<file path="src/rtl/pulse_sequencer.sv">
// Sequences up to N_CH pulse channels: per-channel start delay, completion handshake,
// repeated bursts separated by a gap, and a timeout watchdog on each channel.
module pulse_sequencer #(
  parameter int unsigned N_CH  = 4,
  parameter int unsigned CNT_W = 17
) (
  input  logic             clk_Seq,
  input  logic             rst_n,
  input  logic             arm_i,
  input  logic             trig_i,
  input  logic             abort_i,
  input  logic             cfg_we_i,
  input  logic [2:0]       cfg_addr_i,
  input  logic [CNT_W-1:0] cfg_data_i,
  input  logic [N_CH-1:0]  ch_done_i,
  output logic [N_CH-1:0]  ch_start_o,
  output logic             busy_o,
  output logic             seq_done_o,
  output logic             err_tmo_o,
  output logic [7:0]       shot_cnt_o
);

  localparam int unsigned ChW = (N_CH > 1) ? $clog2(N_CH) : 1;

  typedef enum logic [1:0] {StIdle, StDelay, StWait, StGap} state_e;

  state_e           state_q, state_d;
  logic [CNT_W-1:0] cnt_q, cnt_d;
  logic [CNT_W-1:0] rem_q, rem_d;
  logic [ChW-1:0]   ch_q, ch_d;
  logic             seen_low_q, seen_low_d;
  logic [N_CH-1:0]  ch_start_q, ch_start_d;
  logic             seq_done_q, seq_done_d;
  logic             err_q, err_d;
  logic [7:0]       shot_q, shot_d;
  logic             trig_q;

  logic [CNT_W-1:0] delay_q [N_CH];
  logic [N_CH-1:0]  mask_q;
  logic [CNT_W-1:0] tmo_q, rep_q, gap_q;

  logic             cfg_wr, trig_rise, burst_end;
  logic [ChW:0]     first, nxt;

  // Lowest enabled channel at index >= from; MSB flags that one was found.
  function automatic logic [ChW:0] find_from(input logic [N_CH-1:0] mask, input int from);
    logic [ChW:0] r;
    r = '0;
    for (int i = int'(N_CH) - 1; i >= 0; i--) begin
      if (mask[i] && (i >= from)) r = {1'b1, i[ChW-1:0]};
    end
    return r;
  endfunction

  assign cfg_wr    = cfg_we_i && (state_q == StIdle);
  assign trig_rise = trig_i && !trig_q;
  assign first     = find_from(mask_q, 0);
  assign nxt       = find_from(mask_q, int'(ch_q) + 1);

  always_comb begin
    state_d    = state_q;
    cnt_d      = cnt_q;
    rem_d      = rem_q;
    ch_d       = ch_q;
    seen_low_d = seen_low_q;
    ch_start_d = ch_start_q;
    seq_done_d = 1'b0;
    err_d      = err_q;
    shot_d     = shot_q;
    burst_end  = 1'b0;

    if (cfg_wr && (cfg_addr_i == 3'd5)) err_d = 1'b0;

    if (abort_i) begin
      state_d    = StIdle;
      ch_start_d = '0;
    end else begin
      unique case (state_q)
        StIdle: begin
          if (trig_rise && arm_i && first[ChW]) begin
            state_d = StDelay;
            ch_d    = first[ChW-1:0];
            cnt_d   = delay_q[first[ChW-1:0]];
            rem_d   = (rep_q == '0) ? CNT_W'(1) : rep_q;
          end
        end
        StDelay: begin
          if (cnt_q == '0) begin
            state_d          = StWait;
            ch_start_d       = '0;
            ch_start_d[ch_q] = 1'b1;
            cnt_d            = '0;
            seen_low_d       = 1'b0;
          end else begin
            cnt_d = cnt_q - CNT_W'(1);
          end
        end
        StWait: begin
          // A done must be seen low first so a stale done from the last burst is ignored.
          seen_low_d = seen_low_q | ~ch_done_i[ch_q];
          if (ch_done_i[ch_q] && seen_low_q) begin
            ch_start_d = '0;
            if (nxt[ChW]) begin
              state_d = StDelay;
              ch_d    = nxt[ChW-1:0];
              cnt_d   = delay_q[nxt[ChW-1:0]];
            end else begin
              burst_end = 1'b1;
            end
          end else if ((tmo_q != '0) && (cnt_q == tmo_q)) begin
            ch_start_d = '0;
            err_d      = 1'b1;
            state_d    = StIdle;
          end else begin
            cnt_d = cnt_q + CNT_W'(1);
          end
        end
        StGap: begin
          if (cnt_q == '0) begin
            state_d = StDelay;
            ch_d    = first[ChW-1:0];
            cnt_d   = delay_q[first[ChW-1:0]];
          end else begin
            cnt_d = cnt_q - CNT_W'(1);
          end
        end
      endcase

      if (burst_end) begin
        shot_d = shot_q + 8'd1;
        if (rem_q > CNT_W'(1)) begin
          rem_d   = rem_q - CNT_W'(1);
          cnt_d   = gap_q;
          state_d = StGap;
        end else begin
          seq_done_d = 1'b1;
          state_d    = StIdle;
        end
      end
    end
  end

  always_ff @(posedge clk_Seq or negedge rst_n) begin
    if (!rst_n) begin
      state_q    <= StIdle;
      cnt_q      <= '0;
      rem_q      <= '0;
      ch_q       <= '0;
      seen_low_q <= 1'b0;
      ch_start_q <= '0;
      seq_done_q <= 1'b0;
      err_q      <= 1'b0;
      shot_q     <= '0;
      trig_q     <= 1'b1;
      mask_q     <= N_CH'(1);
      tmo_q      <= '0;
      rep_q      <= CNT_W'(1);
      gap_q      <= '0;
      for (int i = 0; i < int'(N_CH); i++) delay_q[i] <= '0;
    end else begin
      state_q    <= state_d;
      cnt_q      <= cnt_d;
      rem_q      <= rem_d;
      ch_q       <= ch_d;
      seen_low_q <= seen_low_d;
      ch_start_q <= ch_start_d;
      seq_done_q <= seq_done_d;
      err_q      <= err_d;
      shot_q     <= shot_d;
      trig_q     <= trig_i;
      if (cfg_wr) begin
        case (cfg_addr_i)
          3'd4:    mask_q <= cfg_data_i[N_CH-1:0];
          3'd5:    tmo_q  <= cfg_data_i;
          3'd6:    rep_q  <= cfg_data_i;
          3'd7:    gap_q  <= cfg_data_i;
          default: begin
            if ({29'd0, cfg_addr_i} < N_CH) delay_q[cfg_addr_i[ChW-1:0]] <= cfg_data_i;
          end
        endcase
      end
    end
  end

  assign ch_start_o = ch_start_q;
  assign busy_o     = (state_q != StIdle);
  assign seq_done_o = seq_done_q;
  assign err_tmo_o  = err_q;
  assign shot_cnt_o = shot_q;

endmodule

</file>
<file path="config.mk">
export PLATFORM = ihp-sg13g2
export DESIGN_NAME = pulse_sequencer
export DESIGN_NICKNAME = d
export VERILOG_FILES = /design/src/rtl/pulse_sequencer.sv
export SDC_FILE = /design/constraint.sdc
export NUM_CORES = 1
export LEC_CHECK = 0
export BUFFER_PORTS_ARGS = -buffer_cell sg13g2_buf_2
export CORE_MARGIN = 20
export CORE_UTILIZATION = 55
export CTS_BUF_LIST = sg13g2_buf_16
export DETAILED_ROUTE_END_ITERATION = 12
export PLACE_DENSITY = 0.75
export SYNTH_ARGS = -nofsm -noshare
export SYNTH_HDL_FRONTEND = slang
export SYNTH_SLANG_ARGS = --single-unit
</file>
<file path="constraint.sdc">
create_clock -name clk_Seq -period 2.9 [get_ports clk_Seq]
set_input_delay 0 -clock clk_Seq [delete_from_list [all_inputs] [get_ports clk_Seq]]
set_output_delay 0 -clock clk_Seq [all_outputs]
set_load 0.05 [all_outputs]
</file>
==> results of run 1 <==
-- timing repair --
item	CTS	global route
setup buffers	0	0
setup endpoints to repair	0	0
hold buffers	19	1
endpoints found under the hold margin	85	3
gates resized for setup	0	0
-- cells in the mapped netlist --
cell / number / share of area (%)
sg13g2_xor2_1: 19 / 1.5
sg13g2_nand2b_1: 11 / 0.54
sg13g2_nand2_1: 76 / 3.0
sg13g2_or2_1: 6 / 0.30
sg13g2_or4_1: 4 / 0.31
sg13g2_nor4_1: 30 / 1.8
sg13g2_nor4_2: 2 / 0.24
sg13g2_nand4_1: 17 / 1.0
sg13g2_a22oi_1: 25 / 1.5
sg13g2_nand3b_1: 2 / 0.14
sg13g2_nor2_1: 58 / 2.3
sg13g2_a21oi_1: 54 / 2.7
sg13g2_nor3_1: 26 / 1.3
sg13g2_mux4_1: 15 / 3.1
sg13g2_a21o_1: 18 / 1.2
sg13g2_inv_1: 40 / 1.2
sg13g2_o21ai_1: 93 / 4.6
sg13g2_buf_2: 29 / 1.4
sg13g2_nand3_1: 21 / 1.0
sg13g2_dfrbpq_1: 177 / 47
sg13g2_and2_1: 16 / 0.79
sg13g2_buf_4: 6 / 0.47
sg13g2_nor2b_1: 11 / 0.54
sg13g2_and4_1: 11 / 0.87
sg13g2_a221oi_1: 37 / 2.9
sg13g2_nor2_2: 1 / 0.059
sg13g2_nor3_2: 3 / 0.27
sg13g2_xnor2_1: 8 / 0.63
sg13g2_or3_1: 7 / 0.48
sg13g2_buf_1: 71 / 2.8
sg13g2_buf_8: 2 / 0.26
sg13g2_mux2_1: 134 / 13
sg13g2_and3_1: 11 / 0.76
-- final cells by class --
type	instances	area [µm²]
clock buffers	49	2220
clock inverters	15	81.6
fillers	1497	11200
inverters	40	218
multi-input cells	716	8650
flip-flops and latches	177	8670
repair buffers	164	1460
-- state kept, by name (all words and copies together) (netlist names) --
register and count:
delay_q 68, gap_q 17, seq_done_o 1, cnt_q 17, err_tmo_o 1, tmo_q 17, state_q 2, ch_start_o 4
shot_cnt_o 8, ch_q 2, mask_q 4, rem_q 17, rep_q 17, trig_q 1, seen_low_q 1
-- how the worst min path moves through the flow --
stage | startpoint | endpoint | slack, ps
3_5_place_dp | trig_i | trig_q$_DFF_PN1_ | 120
3_3_place_gp | trig_i | trig_q$_DFF_PN1_ | 120
2_1_floorplan | trig_i | trig_q$_DFF_PN1_ | 50
6_report | cfg_addr_i[2] | gap_q[8]$_DFFE_PN0P_ | 30
4_1_cts | cfg_addr_i[2] | gap_q[8]$_DFFE_PN0P_ | 4
5_1_grt | cfg_data_i[2] | rep_q[2]$_DFFE_PN0P_ | 10
-- logic make-up (layout without fill, tap and decap cells) --
group	count (synthesis)	after routing	share of synthesized area [%]
simple gates	313	313	15.6
mux	149	149	16.3
compound gates	227	227	12.8
buf+inv	148	268	6.13
flops	177	177	47.0
xor+xnor	27	27	2.12
-- per-layer routing --
layer / vias to the layer above / global-route usage (%)
Metal5: - / 0.149
Metal4: 18 / 0.454
Metal3: 460 / 20.0
Metal2: 4130 / 26.4
Metal1: 4140 / -
-- report_power, final --
group          switching [µW]  internal [µW]  total [µW]
Clock                     949           2460        3410
Combinational            1550           1370        2920
Sequential                801           4820        5630
-- per-stage QoR --
step | hold slack, ps | instance area, µm² | total power, µW
6_report | 29.1 | 21300 | 12000
5_1_grt | 11.7 | 21300 | 12400
4_1_cts | 4.39 | 21300 | 11900
3_5_place_dp | 122 | 18700 | 8390
3_3_place_gp | 118 | 18700 | 8350
2_1_floorplan | 50.8 | 18500 | 7540
-- tightest hold or removal path, stage by stage --
cell and delay (ps):
sg13g2_buf_2 80, sg13g2_nand4_1 70, sg13g2_mux2_1 100
==> metrics.txt, run 1 <==
# TYPE chip_impl_metric gauge
chip_impl_info{name="worst_setup_path_endpoint",value="cnt_q[8]$_DFFE_PN0N_"} 1
chip_impl_metric{name="critical_path.max_fanout",unit=""} 8
chip_impl_metric{name="maxClockFrequency",unit="MHz"} 488
chip_impl_metric{name="critical_path.n_buffers_inverters",unit=""} 2
chip_impl_metric{name="area_growth_syn_to_layout",unit="%"} 15.5
chip_impl_info{name="crit_path_start_kind",value="flip-flop"} 1
chip_impl_metric{name="h-tree-depth",unit=""} 5
chip_impl_metric{name="number_of_cells_on_the_worst_reg_to_reg_path",unit=""} 9
chip_impl_metric{name="period_minus_ws_final",unit="ps"} 2050
chip_impl_info{name="cpMaxStageDelayCell",value="sg13g2_a221oi_1"} 1
chip_impl_metric{name="clkTransAtPathRegs",unit="ps"} 20
chip_impl_metric{name="num_antenna_cells",unit=""} 0
chip_impl_metric{name="top_level_ports",unit=""} 45
chip_impl_metric{name="post_layout_utilization_of_the_core",unit="%"} 65.6
chip_impl_metric{name="die_area",unit="mm²"} 0.0498
chip_impl_metric{name="routed_length_on_metal4",unit="µm"} 3030
chip_impl_metric{name="max_slew.worst_pin.slew",unit="ps"} 697
chip_impl_info{name="grt_setup_unrepaired",value="false"} 1
chip_impl_metric{name="leakagePower",unit="µW"} 0.871
chip_impl_metric{name="die_height",unit="µm"} 223
chip_impl_metric{name="setup_viol",unit=""} 0
chip_impl_info{name="dr.max_layer_used",value="Metal5"} 1
chip_impl_metric{name="vdd_ir_drop_max",unit="V"} 0.00557
chip_impl_metric{name="grt_first_pass_wirelength",unit="µm"} 64700
chip_impl_metric{name="drt-wirelength-per-cell",unit="µm"} 36.9
chip_impl_metric{name="layoutNonFillerInstCount",unit=""} 1161
chip_impl_metric{name="yosysWarningCount",unit=""} 1
chip_impl_metric{name="ys_types",unit=""} 33
chip_impl_metric{name="r2r_setup_slack",unit="ps"} 850
chip_impl_metric{name="initial_antenna_violation_count",unit=""} 0
chip_impl_metric{name="grt_max_degree",unit=""} 17
chip_impl_info{name="min-delay-path-class",value="in2reg"} 1
chip_impl_info{name="clock_tree_from_tritoncts",value="built"} 1
chip_impl_metric{name="detail_route.iter0.violations",unit=""} 681
chip_impl_metric{name="final_hold_viol_count",unit=""} 0
chip_impl_metric{name="finalWirelength",unit="µm"} 42800
chip_impl_metric{name="grt_pass1_vias",unit=""} 8798
chip_impl_metric{name="viasPerCell",unit=""} 7.53
chip_impl_info{name="crit_type",value="reg2reg"} 1
chip_impl_metric{name="metal3RoutedLength",unit="µm"} 20500
chip_impl_metric{name="synth_cells",unit=""} 1041
chip_impl_metric{name="flops_latches_synth",unit=""} 177
chip_impl_metric{name="layout-drive-gt1-share",unit="%"} 8.87
chip_impl_metric{name="final_max_slew_viol_count",unit=""} 0
chip_impl_metric{name="syn_nets",unit=""} 1071
chip_impl_info{name="setup.worst_path.end_class",value="flip-flop"} 1
chip_impl_metric{name="dp_worst_setup_slack",unit="ps"} 899
chip_impl_metric{name="critical_path_arrival",unit="ps"} 2180
chip_impl_metric{name="dp_cells",unit=""} 1077
chip_impl_metric{name="dr.pass1.iters",unit=""} 5
chip_impl_info{name="cp_top_family",value="simple AND/OR/NAND/NOR gates"} 1
chip_impl_metric{name="avgSynthCellArea",unit="µm²"} 17.7
chip_impl_metric{name="drt-metal2-wl",unit="µm"} 19100
chip_impl_metric{name="die_width",unit="µm"} 223
chip_impl_metric{name="dp_hpwl",unit="µm"} 32100
chip_impl_metric{name="fanout_violations",unit=""} 1
chip_impl_metric{name="holdPathStages",unit=""} 3
chip_impl_metric{name="cp.required",unit="ps"} 3030
chip_impl_info{name="cp_cell_sequence",value="or2_1 > a221oi_1 > nand3_1 > buf_1 > buf_1 > o21ai_1 > nor2_1 > o21ai_1 > nand4_1"} 1
chip_impl_metric{name="crit_cells",unit=""} 9
chip_impl_info{name="startpoint_of_the_most_critical_register_to_register_path",value="mask_q[2]$_DFFE_PN0P_"} 1
chip_impl_metric{name="synth_sequential_area_ratio",unit="%"} 47.0
chip_impl_metric{name="clock_skew",unit="ps"} 17.9
chip_impl_metric{name="slew-limit-headroom",unit="%"} 72.2
chip_impl_metric{name="insertion_delay",unit="ps"} 300
chip_impl_metric{name="initial_utilization",unit="%"} 56.8
chip_impl_metric{name="numClockSinks",unit=""} 177
chip_impl_metric{name="clock_tree.buffer_depth",unit=""} 3
chip_impl_info{name="violations",value="max-fanout violations"} 1
chip_impl_metric{name="timing.max_cap.violations",unit=""} 0
chip_impl_metric{name="tritoncts.num_buffers",unit=""} 49
chip_impl_metric{name="power-per-cell-area",unit="mW/mm²"} 561
chip_impl_metric{name="gr-usage-all-layers",unit="%"} 11.6
chip_impl_info{name="regToRegEndpoint",value="cnt_q[8]$_DFFE_PN0N_"} 1
chip_impl_metric{name="syn_area",unit="mm²"} 0.0185
chip_impl_metric{name="remaining_drc_errors",unit=""} 0
chip_impl_metric{name="detail-route-antenna-nets",unit=""} 0
chip_impl_metric{name="total_gr_overflow",unit=""} 0
chip_impl_metric{name="setup_ws",unit="ps"} 850
chip_impl_metric{name="final_nets",unit=""} 1178
chip_impl_info{name="mostFrequentLayoutCell",value="sg13g2_dfrbpq_1"} 1
chip_impl_info{name="result_of_the_run",value="finished with violations"} 1
chip_impl_info{name="worst_setup_path_startpoint",value="mask_q[2]$_DFFE_PN0P_"} 1
chip_impl_metric{name="finalWeightedCongestion",unit=""} 0.580
chip_impl_metric{name="timing.setup.tns",unit="ps"} 0
chip_impl_metric{name="dr_total_vias",unit=""} 8748
chip_impl_metric{name="cpPeakStageDelay",unit="ps"} 360
chip_impl_info{name="cts_root_buffer",value="sg13g2_buf_16"} 1
chip_impl_metric{name="placeableCoreArea",unit="mm²"} 0.0325
chip_impl_info{name="mostFrequentLayoutCells",value="sg13g2_dfrbpq_1 (177), sg13g2_mux2_1 (134), sg13g2_buf_1 (96)"} 1
chip_impl_metric{name="fin_crit_sh",unit="%"} 70.7
chip_impl_metric{name="rows",unit=""} 47
chip_impl_metric{name="nWellTaps",unit=""} 0
chip_impl_metric{name="io_buffer_count",unit=""} 44
(Power assumes the default switching activity.)
==> inputs of run 2 (changes only) <==
--- a/config.mk
+++ b/config.mk
@@ -10,7 +10,7 @@
 export CORE_UTILIZATION = 55
 export CTS_BUF_LIST = sg13g2_buf_16
 export DETAILED_ROUTE_END_ITERATION = 12
-export PLACE_DENSITY = 0.75
+export PLACE_DENSITY = 0.78
 export SYNTH_ARGS = -nofsm -noshare
 export SYNTH_HDL_FRONTEND = slang
 export SYNTH_SLANG_ARGS = --single-unit
==> constraint.sdc (replaced) <==
create_clock -name clk_Seq -period 1.74 [get_ports clk_Seq]
set_input_delay 0 -clock clk_Seq [delete_from_list [all_inputs] [get_ports clk_Seq]]
set_output_delay 0 -clock clk_Seq [all_outputs]
set_load 0.05 [all_outputs]
==> metrics.txt, run 2 (same netlist as run 1, synthesis figures left out) <==
# TYPE chip_impl_metric gauge
chip_impl_metric{name="critical_path.max_fanout",unit=""} 7
chip_impl_metric{name="share_seq_of_total_power",unit="%"} 44.7
chip_impl_info{name="mostFrequentLayoutCells",value="sg13g2_dfrbpq_1 (175), sg13g2_buf_1 (145), sg13g2_mux2_1 (134)"} 1
chip_impl_metric{name="total_power_after_layout",unit="µW"} 20600
chip_impl_metric{name="detail_route.iter0.violations",unit=""} 826
chip_impl_metric{name="final_hold_viol_count",unit=""} 0
chip_impl_metric{name="drt-metal2-wl",unit="µm"} 20800
chip_impl_metric{name="detail-route-antenna-nets",unit=""} 0
chip_impl_metric{name="rows",unit=""} 47
chip_impl_metric{name="initial_antenna_violation_count",unit=""} 0
chip_impl_metric{name="fin_crit_sh",unit="%"} 101
chip_impl_metric{name="finalWirelength",unit="µm"} 46300
chip_impl_metric{name="insertion_delay",unit="ps"} 290
chip_impl_info{name="clock_tree_from_tritoncts",value="built"} 1
chip_impl_metric{name="tritoncts.num_buffers",unit=""} 49
chip_impl_metric{name="clock_skew",unit="ps"} 5.41
chip_impl_metric{name="die_width",unit="µm"} 223
chip_impl_metric{name="logic_gate_share_of_total_power",unit="%"} 27.6
chip_impl_info{name="cts_root_buffer",value="sg13g2_buf_16"} 1
chip_impl_info{name="setup.worst_path.end_class",value="flip-flop"} 1
chip_impl_metric{name="maxClockFrequency",unit="MHz"} 571
chip_impl_metric{name="grt_max_degree",unit=""} 17
chip_impl_metric{name="die_area",unit="mm²"} 0.0498
chip_impl_metric{name="finalWeightedCongestion",unit=""} 0.551
chip_impl_metric{name="metal3RoutedLength",unit="µm"} 21400
chip_impl_metric{name="cell_internal_pwr",unit="µW"} 14800
chip_impl_metric{name="initial_utilization",unit="%"} 56.8
chip_impl_metric{name="drt-wirelength-per-cell",unit="µm"} 36.8
chip_impl_metric{name="post_layout_utilization_of_the_core",unit="%"} 68.7
chip_impl_metric{name="p_sw",unit="µW"} 5870
chip_impl_metric{name="clock_tree.buffer_depth",unit=""} 3
chip_impl_metric{name="grt_first_pass_wirelength",unit="µm"} 68300
chip_impl_metric{name="period_minus_ws_final",unit="ps"} 1750
chip_impl_metric{name="total_gr_overflow",unit=""} 0
chip_impl_metric{name="final_max_slew_viol_count",unit=""} 0
chip_impl_metric{name="setup_ws",unit="ps"} -10.8
chip_impl_info{name="crit_type",value="reg2reg"} 1
chip_impl_info{name="worst_setup_path_startpoint",value="cnt_q[7]$_DFFE_PN0N_"} 1
chip_impl_metric{name="fanout_violations",unit=""} 1
chip_impl_info{name="crit_path_start_kind",value="flip-flop"} 1
chip_impl_metric{name="dr_total_vias",unit=""} 9364
chip_impl_metric{name="io_buffer_count",unit=""} 44
chip_impl_metric{name="dr.pass1.iters",unit=""} 5
chip_impl_metric{name="largest_reg_flops",unit=""} 68
chip_impl_info{name="biggest_register",value="delay_q"} 1
chip_impl_metric{name="p_sw_share",unit="%"} 28.4
chip_impl_metric{name="leakagePower",unit="µW"} 0.825
chip_impl_info{name="startpoint_of_the_tightest_hold_check_path",value="cfg_we_i"} 1
chip_impl_metric{name="numClockSinks",unit=""} 177
chip_impl_metric{name="clkTransAtPathRegs",unit="ps"} 20
chip_impl_metric{name="grt_pass1_vias",unit=""} 9096
chip_impl_metric{name="top_level_ports",unit=""} 45
chip_impl_metric{name="routed_length_on_metal4",unit="µm"} 3930
chip_impl_metric{name="remaining_drc_errors",unit=""} 0
chip_impl_metric{name="placeableCoreArea",unit="mm²"} 0.0325
chip_impl_metric{name="timing.max_cap.violations",unit=""} 0
chip_impl_metric{name="r2r_setup_slack",unit="ps"} -10
chip_impl_info{name="min-delay-path-class",value="in2reg"} 1
chip_impl_metric{name="slew-limit-headroom",unit="%"} 86.4
chip_impl_metric{name="cp.required",unit="ps"} 1880
chip_impl_metric{name="nWellTaps",unit=""} 0
chip_impl_metric{name="num_antenna_cells",unit=""} 0
chip_impl_metric{name="area_growth_syn_to_layout",unit="%"} 20.9
chip_impl_info{name="violations",value="max-fanout violations, negative setup slack"} 1
chip_impl_metric{name="clockPowerShare",unit="%"} 27.6
chip_impl_metric{name="dp_hpwl",unit="µm"} 33700
chip_impl_metric{name="h-tree-depth",unit=""} 5
chip_impl_metric{name="power-per-cell-area",unit="mW/mm²"} 925
chip_impl_info{name="startpoint_of_the_most_critical_register_to_register_path",value="cnt_q[7]$_DFFE_PN0N_"} 1
chip_impl_metric{name="die_height",unit="µm"} 223
chip_impl_metric{name="max_slew.worst_pin.slew",unit="ps"} 340
chip_impl_metric{name="viasPerCell",unit=""} 7.43
chip_impl_info{name="mostFrequentLayoutCell",value="sg13g2_dfrbpq_1"} 1
chip_impl_metric{name="vdd_ir_drop_max",unit="V"} 0.0245
chip_impl_metric{name="final_nets",unit=""} 1277
chip_impl_metric{name="gr-usage-all-layers",unit="%"} 12.3
chip_impl_metric{name="setup_viol",unit=""} 1
chip_impl_info{name="grt_setup_unrepaired",value="true"} 1
chip_impl_info{name="result_of_the_run",value="finished with violations"} 1
chip_impl_metric{name="critical_path_arrival",unit="ps"} 1890
chip_impl_metric{name="layout-drive-gt1-share",unit="%"} 13.3
==> run 2: final timing paths <==
check,end,cells after the start
worst min register to register,shot_cnt_o[7]$_DFFE_PN0P_,1
worst max register to register,cnt_q[4]$_DFFE_PN0N_,9
worst min-delay path,mask_q[0]$_DFFE_PN1P_,3
min in group asynchronous,delay_q[45]$_DFFE_PN0P_,2
worst max-delay path,cnt_q[4]$_DFFE_PN0N_,9
max in group asynchronous,rep_q[11]$_DFFE_PN0P_,5
==> run 2: cell type report <==
type / instances / area [µm²]
Fill cell: 1422 / 10200
Sequential cell: 177 / 8670
Multi-Input combinational cell: 716 / 8710
Timing Repair Buffer: 263 / 2410
Clock inverter: 15 / 81.6
Clock buffer: 49 / 2220
Inverter: 40 / 218
==> run 2: what timing repair did <==
| action | 4_1_cts | 5_1_grt |
|---|---|---|
| pin swaps | 1 | 8 |
| setup endpoints to repair | 4 | 39 |
| hold endpoints to repair | 79 | 0 |
| setup buffers | 0 | 10 |
| resized for setup | 3 | 17 |
| hold buffers | 18 | 0 |
==> run 2: metrics by stage <==
stage          instances  setup TNS (ps)  instance area, µm²  hold WS (ps)  setup slack, ps
3_5_place_dp        1168               0               19600           127             13.6
3_3_place_gp        1168               0               19600           118             86.5
4_1_cts             1250           -36.6               22200          2.49            -22.5
5_1_grt             1260           -1210               22300          11.9             -131
2_1_floorplan       1041               0               18500          50.8              178
6_report            1260           -10.8               22300          32.9            -10.8
==> run 2: power groups by stage <==
| stage | clock network (µW) | logic, µW | registers, µW |
|---|---|---|---|
| finish | 5710 | 5700 | 9230 |
| global placement | 0 | 5170 | 9120 |
| detailed placement | 0 | 5290 | 9180 |
| global route | 5880 | 6050 | 9380 |
| floorplan | 0 | 3920 | 8650 |
| CTS | 5700 | 5430 | 9180 |
==> run 2: worst max-delay path, stage by stage, from the launching register on <==
cell and delay, ps:
sg13g2_dfrbpq_1 230, sg13g2_xor2_1 130, sg13g2_nor4_1 290, sg13g2_nand4_1 200, sg13g2_buf_2 140, sg13g2_nor2_1 90
sg13g2_buf_2 160, sg13g2_o21ai_1 90, sg13g2_a221oi_1 160, sg13g2_a221oi_1 120
==> run 2: per-layer routing <==
layer	GRT usage [%]	share of wire, %
Metal2	28.7	45
Metal3	20.3	46
Metal4	0.926	8.5
Metal5	0.0921	0.60
==> inputs of run 3 (changes only) <==
--- a/config.mk
+++ b/config.mk
@@ -11,6 +11,7 @@
 export CTS_BUF_LIST = sg13g2_buf_16
 export DETAILED_ROUTE_END_ITERATION = 12
 export PLACE_DENSITY = 0.78
+export SKIP_CTS_REPAIR_TIMING = 1
 export SYNTH_ARGS = -nofsm -noshare
 export SYNTH_HDL_FRONTEND = slang
 export SYNTH_SLANG_ARGS = --single-unit
==> metrics.txt, run 3 (same netlist as run 1, synthesis figures left out) <==
# TYPE chip_impl_metric gauge
chip_impl_metric{name="detail_route.iter0.violations",unit=""} 845
chip_impl_metric{name="critical_path_arrival",unit="ps"} 1900
chip_impl_metric{name="grt_first_pass_wirelength",unit="µm"} 67600
chip_impl_metric{name="die_width",unit="µm"} 223
chip_impl_metric{name="placeableCoreArea",unit="mm²"} 0.0325
chip_impl_metric{name="clkTransAtPathRegs",unit="ps"} 20
chip_impl_metric{name="area_growth_syn_to_layout",unit="%"} 20.7
chip_impl_metric{name="dr.pass1.iters",unit=""} 5
chip_impl_metric{name="tritoncts.num_buffers",unit=""} 49
chip_impl_metric{name="dr_total_vias",unit=""} 9357
chip_impl_metric{name="h-tree-depth",unit=""} 5
chip_impl_metric{name="cp.required",unit="ps"} 1880
chip_impl_metric{name="final_hold_viol_count",unit=""} 0
chip_impl_metric{name="nWellTaps",unit=""} 0
chip_impl_metric{name="setup_ws",unit="ps"} -15.3
chip_impl_metric{name="io_buffer_count",unit=""} 44
chip_impl_info{name="crit_type",value="reg2reg"} 1
chip_impl_metric{name="final_nets",unit=""} 1276
chip_impl_metric{name="remaining_drc_errors",unit=""} 0
chip_impl_metric{name="viasPerCell",unit=""} 7.43
chip_impl_metric{name="maxClockFrequency",unit="MHz"} 570
chip_impl_metric{name="initial_utilization",unit="%"} 56.8
chip_impl_metric{name="die_area",unit="mm²"} 0.0498
chip_impl_info{name="biggest_register",value="delay_q"} 1
chip_impl_metric{name="largest_reg_flops",unit=""} 68
chip_impl_metric{name="insertion_delay",unit="ps"} 290
chip_impl_metric{name="fin_crit_sh",unit="%"} 101
chip_impl_metric{name="logic_gate_share_of_total_power",unit="%"} 27.6
chip_impl_info{name="setup.worst_path.end_class",value="flip-flop"} 1
chip_impl_metric{name="initial_antenna_violation_count",unit=""} 0
chip_impl_metric{name="clock_tree.buffer_depth",unit=""} 3
chip_impl_metric{name="period_minus_ws_final",unit="ps"} 1760
chip_impl_metric{name="slew-limit-headroom",unit="%"} 86.2
chip_impl_metric{name="vdd_ir_drop_max",unit="V"} 0.0245
chip_impl_metric{name="critical_path.max_fanout",unit=""} 7
chip_impl_metric{name="finish.instance_area",unit="mm²"} 0.0223
chip_impl_metric{name="drt-metal2-wl",unit="µm"} 20800
chip_impl_metric{name="clockPowerShare",unit="%"} 27.6
chip_impl_metric{name="finalWirelength",unit="µm"} 46400
chip_impl_metric{name="routed_length_on_metal4",unit="µm"} 3770
chip_impl_info{name="crit_path_start_kind",value="flip-flop"} 1
chip_impl_metric{name="dp_worst_setup_slack",unit="ps"} 13.6
chip_impl_info{name="mostFrequentLayoutCell",value="sg13g2_dfrbpq_1"} 1
chip_impl_metric{name="layout-drive-gt1-share",unit="%"} 13.3
chip_impl_metric{name="metal3RoutedLength",unit="µm"} 21700
chip_impl_metric{name="total_gr_overflow",unit=""} 0
chip_impl_metric{name="timing.setup.tns",unit="ps"} -22.8
chip_impl_metric{name="drt-wirelength-per-cell",unit="µm"} 36.9
chip_impl_metric{name="cell_internal_pwr",unit="µW"} 14800
chip_impl_metric{name="layoutNonFillerInstCount",unit=""} 1259
chip_impl_metric{name="timing.max_cap.violations",unit=""} 0
chip_impl_metric{name="standard_cell_area_after_detailed_placement",unit="mm²"} 0.0196
chip_impl_metric{name="clock_skew",unit="ps"} 4.81
chip_impl_info{name="result_of_the_run",value="finished with violations"} 1
chip_impl_info{name="clock_tree_from_tritoncts",value="built"} 1
chip_impl_metric{name="detail-route-antenna-nets",unit=""} 0
chip_impl_metric{name="die_height",unit="µm"} 223
chip_impl_metric{name="max_slew.worst_pin.slew",unit="ps"} 347
chip_impl_metric{name="fanout_violations",unit=""} 1
chip_impl_metric{name="finalWeightedCongestion",unit=""} 0.551
chip_impl_info{name="min-delay-path-class",value="in2reg"} 1
chip_impl_metric{name="dp_hpwl",unit="µm"} 33700
chip_impl_metric{name="grt_max_degree",unit=""} 17
chip_impl_metric{name="final_max_slew_viol_count",unit=""} 0
chip_impl_info{name="mostFrequentLayoutCells",value="sg13g2_dfrbpq_1 (176), sg13g2_buf_1 (145), sg13g2_mux2_1 (134)"} 1
chip_impl_metric{name="power-per-cell-area",unit="mW/mm²"} 927
chip_impl_metric{name="grt_pass1_vias",unit=""} 9031
chip_impl_info{name="violations",value="max-fanout violations, negative setup slack"} 1
chip_impl_metric{name="num_antenna_cells",unit=""} 0
chip_impl_metric{name="setup_viol",unit=""} 2
chip_impl_metric{name="numClockSinks",unit=""} 177
chip_impl_info{name="cts_root_buffer",value="sg13g2_buf_16"} 1
chip_impl_metric{name="gr-usage-all-layers",unit="%"} 12.1
chip_impl_metric{name="top_level_ports",unit=""} 45
chip_impl_metric{name="leakagePower",unit="µW"} 0.825
chip_impl_info{name="grt_setup_unrepaired",value="true"} 1
chip_impl_metric{name="dp_cells",unit=""} 1168
chip_impl_metric{name="p_sw",unit="µW"} 5880
chip_impl_metric{name="share_seq_of_total_power",unit="%"} 44.8
chip_impl_metric{name="p_sw_share",unit="%"} 28.5
chip_impl_metric{name="rows",unit=""} 47
==> run 3: final cells by class <==
class	instances	area [µm²]
Clock buffer	49	2220
Clock inverter	15	81.6
Fill cell	1432	10200
Inverter	40	218
Multi-Input combinational cell	716	8710
Sequential cell	177	8670
Timing Repair Buffer	262	2380
==> run 3: power by group through the flow <==
| stage | clock, µW | sequential (µW) | combinational, µW |
|---|---|---|---|
| after global routing | 5880 | 9380 | 6050 |
| after global placement | 0 | 9120 | 5170 |
| after detailed placement | 0 | 9180 | 5290 |
| after CTS | 5700 | 9180 | 5390 |
| after floorplan | 0 | 8650 | 3920 |
| final | 5710 | 9240 | 5690 |
==> run 3: worst paths after layout <==
kind | cells after the start | startpoint | slack, ps | endpoint
worst max-delay path | 9 | cnt_q[7]$_DFFE_PN0N_ | -20 | cnt_q[4]$_DFFE_PN0N_
worst min-delay path | 2 | cfg_data_i[2] | 20 | delay_q[2]$_DFFE_PN0P_
worst max register to register | 9 | cnt_q[7]$_DFFE_PN0N_ | -20 | cnt_q[4]$_DFFE_PN0N_
worst min register to register | 1 | shot_cnt_o[7]$_DFFE_PN0P_ | 280 | shot_cnt_o[7]$_DFFE_PN0P_
max in group asynchronous | 5 | rst_n | 680 | rep_q[11]$_DFFE_PN0P_
min in group asynchronous | 2 | rst_n | 370 | delay_q[45]$_DFFE_PN0P_
==> run 3: metal layers <==
layer	share of wire [%]	vias to the layer above	global-route usage, %
Metal5	0.30	-	0
Metal2	45	4422	28.1
Metal4	8.1	23	0.943
Metal1	-	4336	-
Metal3	47	576	20.3
==> run 3: critical path: stages (launching register included) <==
cell and delay, ps:
sg13g2_dfrbpq_1 230, sg13g2_xor2_1 140, sg13g2_nor4_1 300, sg13g2_nand4_1 210, sg13g2_buf_2 140, sg13g2_nor2_1 80
sg13g2_buf_2 160, sg13g2_o21ai_1 90, sg13g2_a221oi_1 160, sg13g2_a221oi_1 110
==> run 3: stage by stage <==
| step | utilization (%) | total power (µW) | hold WS, ps |
|---|---|---|---|
| 2_1_floorplan | - | 12600 | 50.8 |
| 3_3_place_gp | 60.2 | 14300 | 118 |
| 3_5_place_dp | 60.2 | 14500 | 127 |
| 4_1_cts | 67.3 | 20300 | -188 |
| 5_1_grt | 68.6 | 21300 | -0.940 |
| 6_report | 68.6 | 20600 | 16.3 |
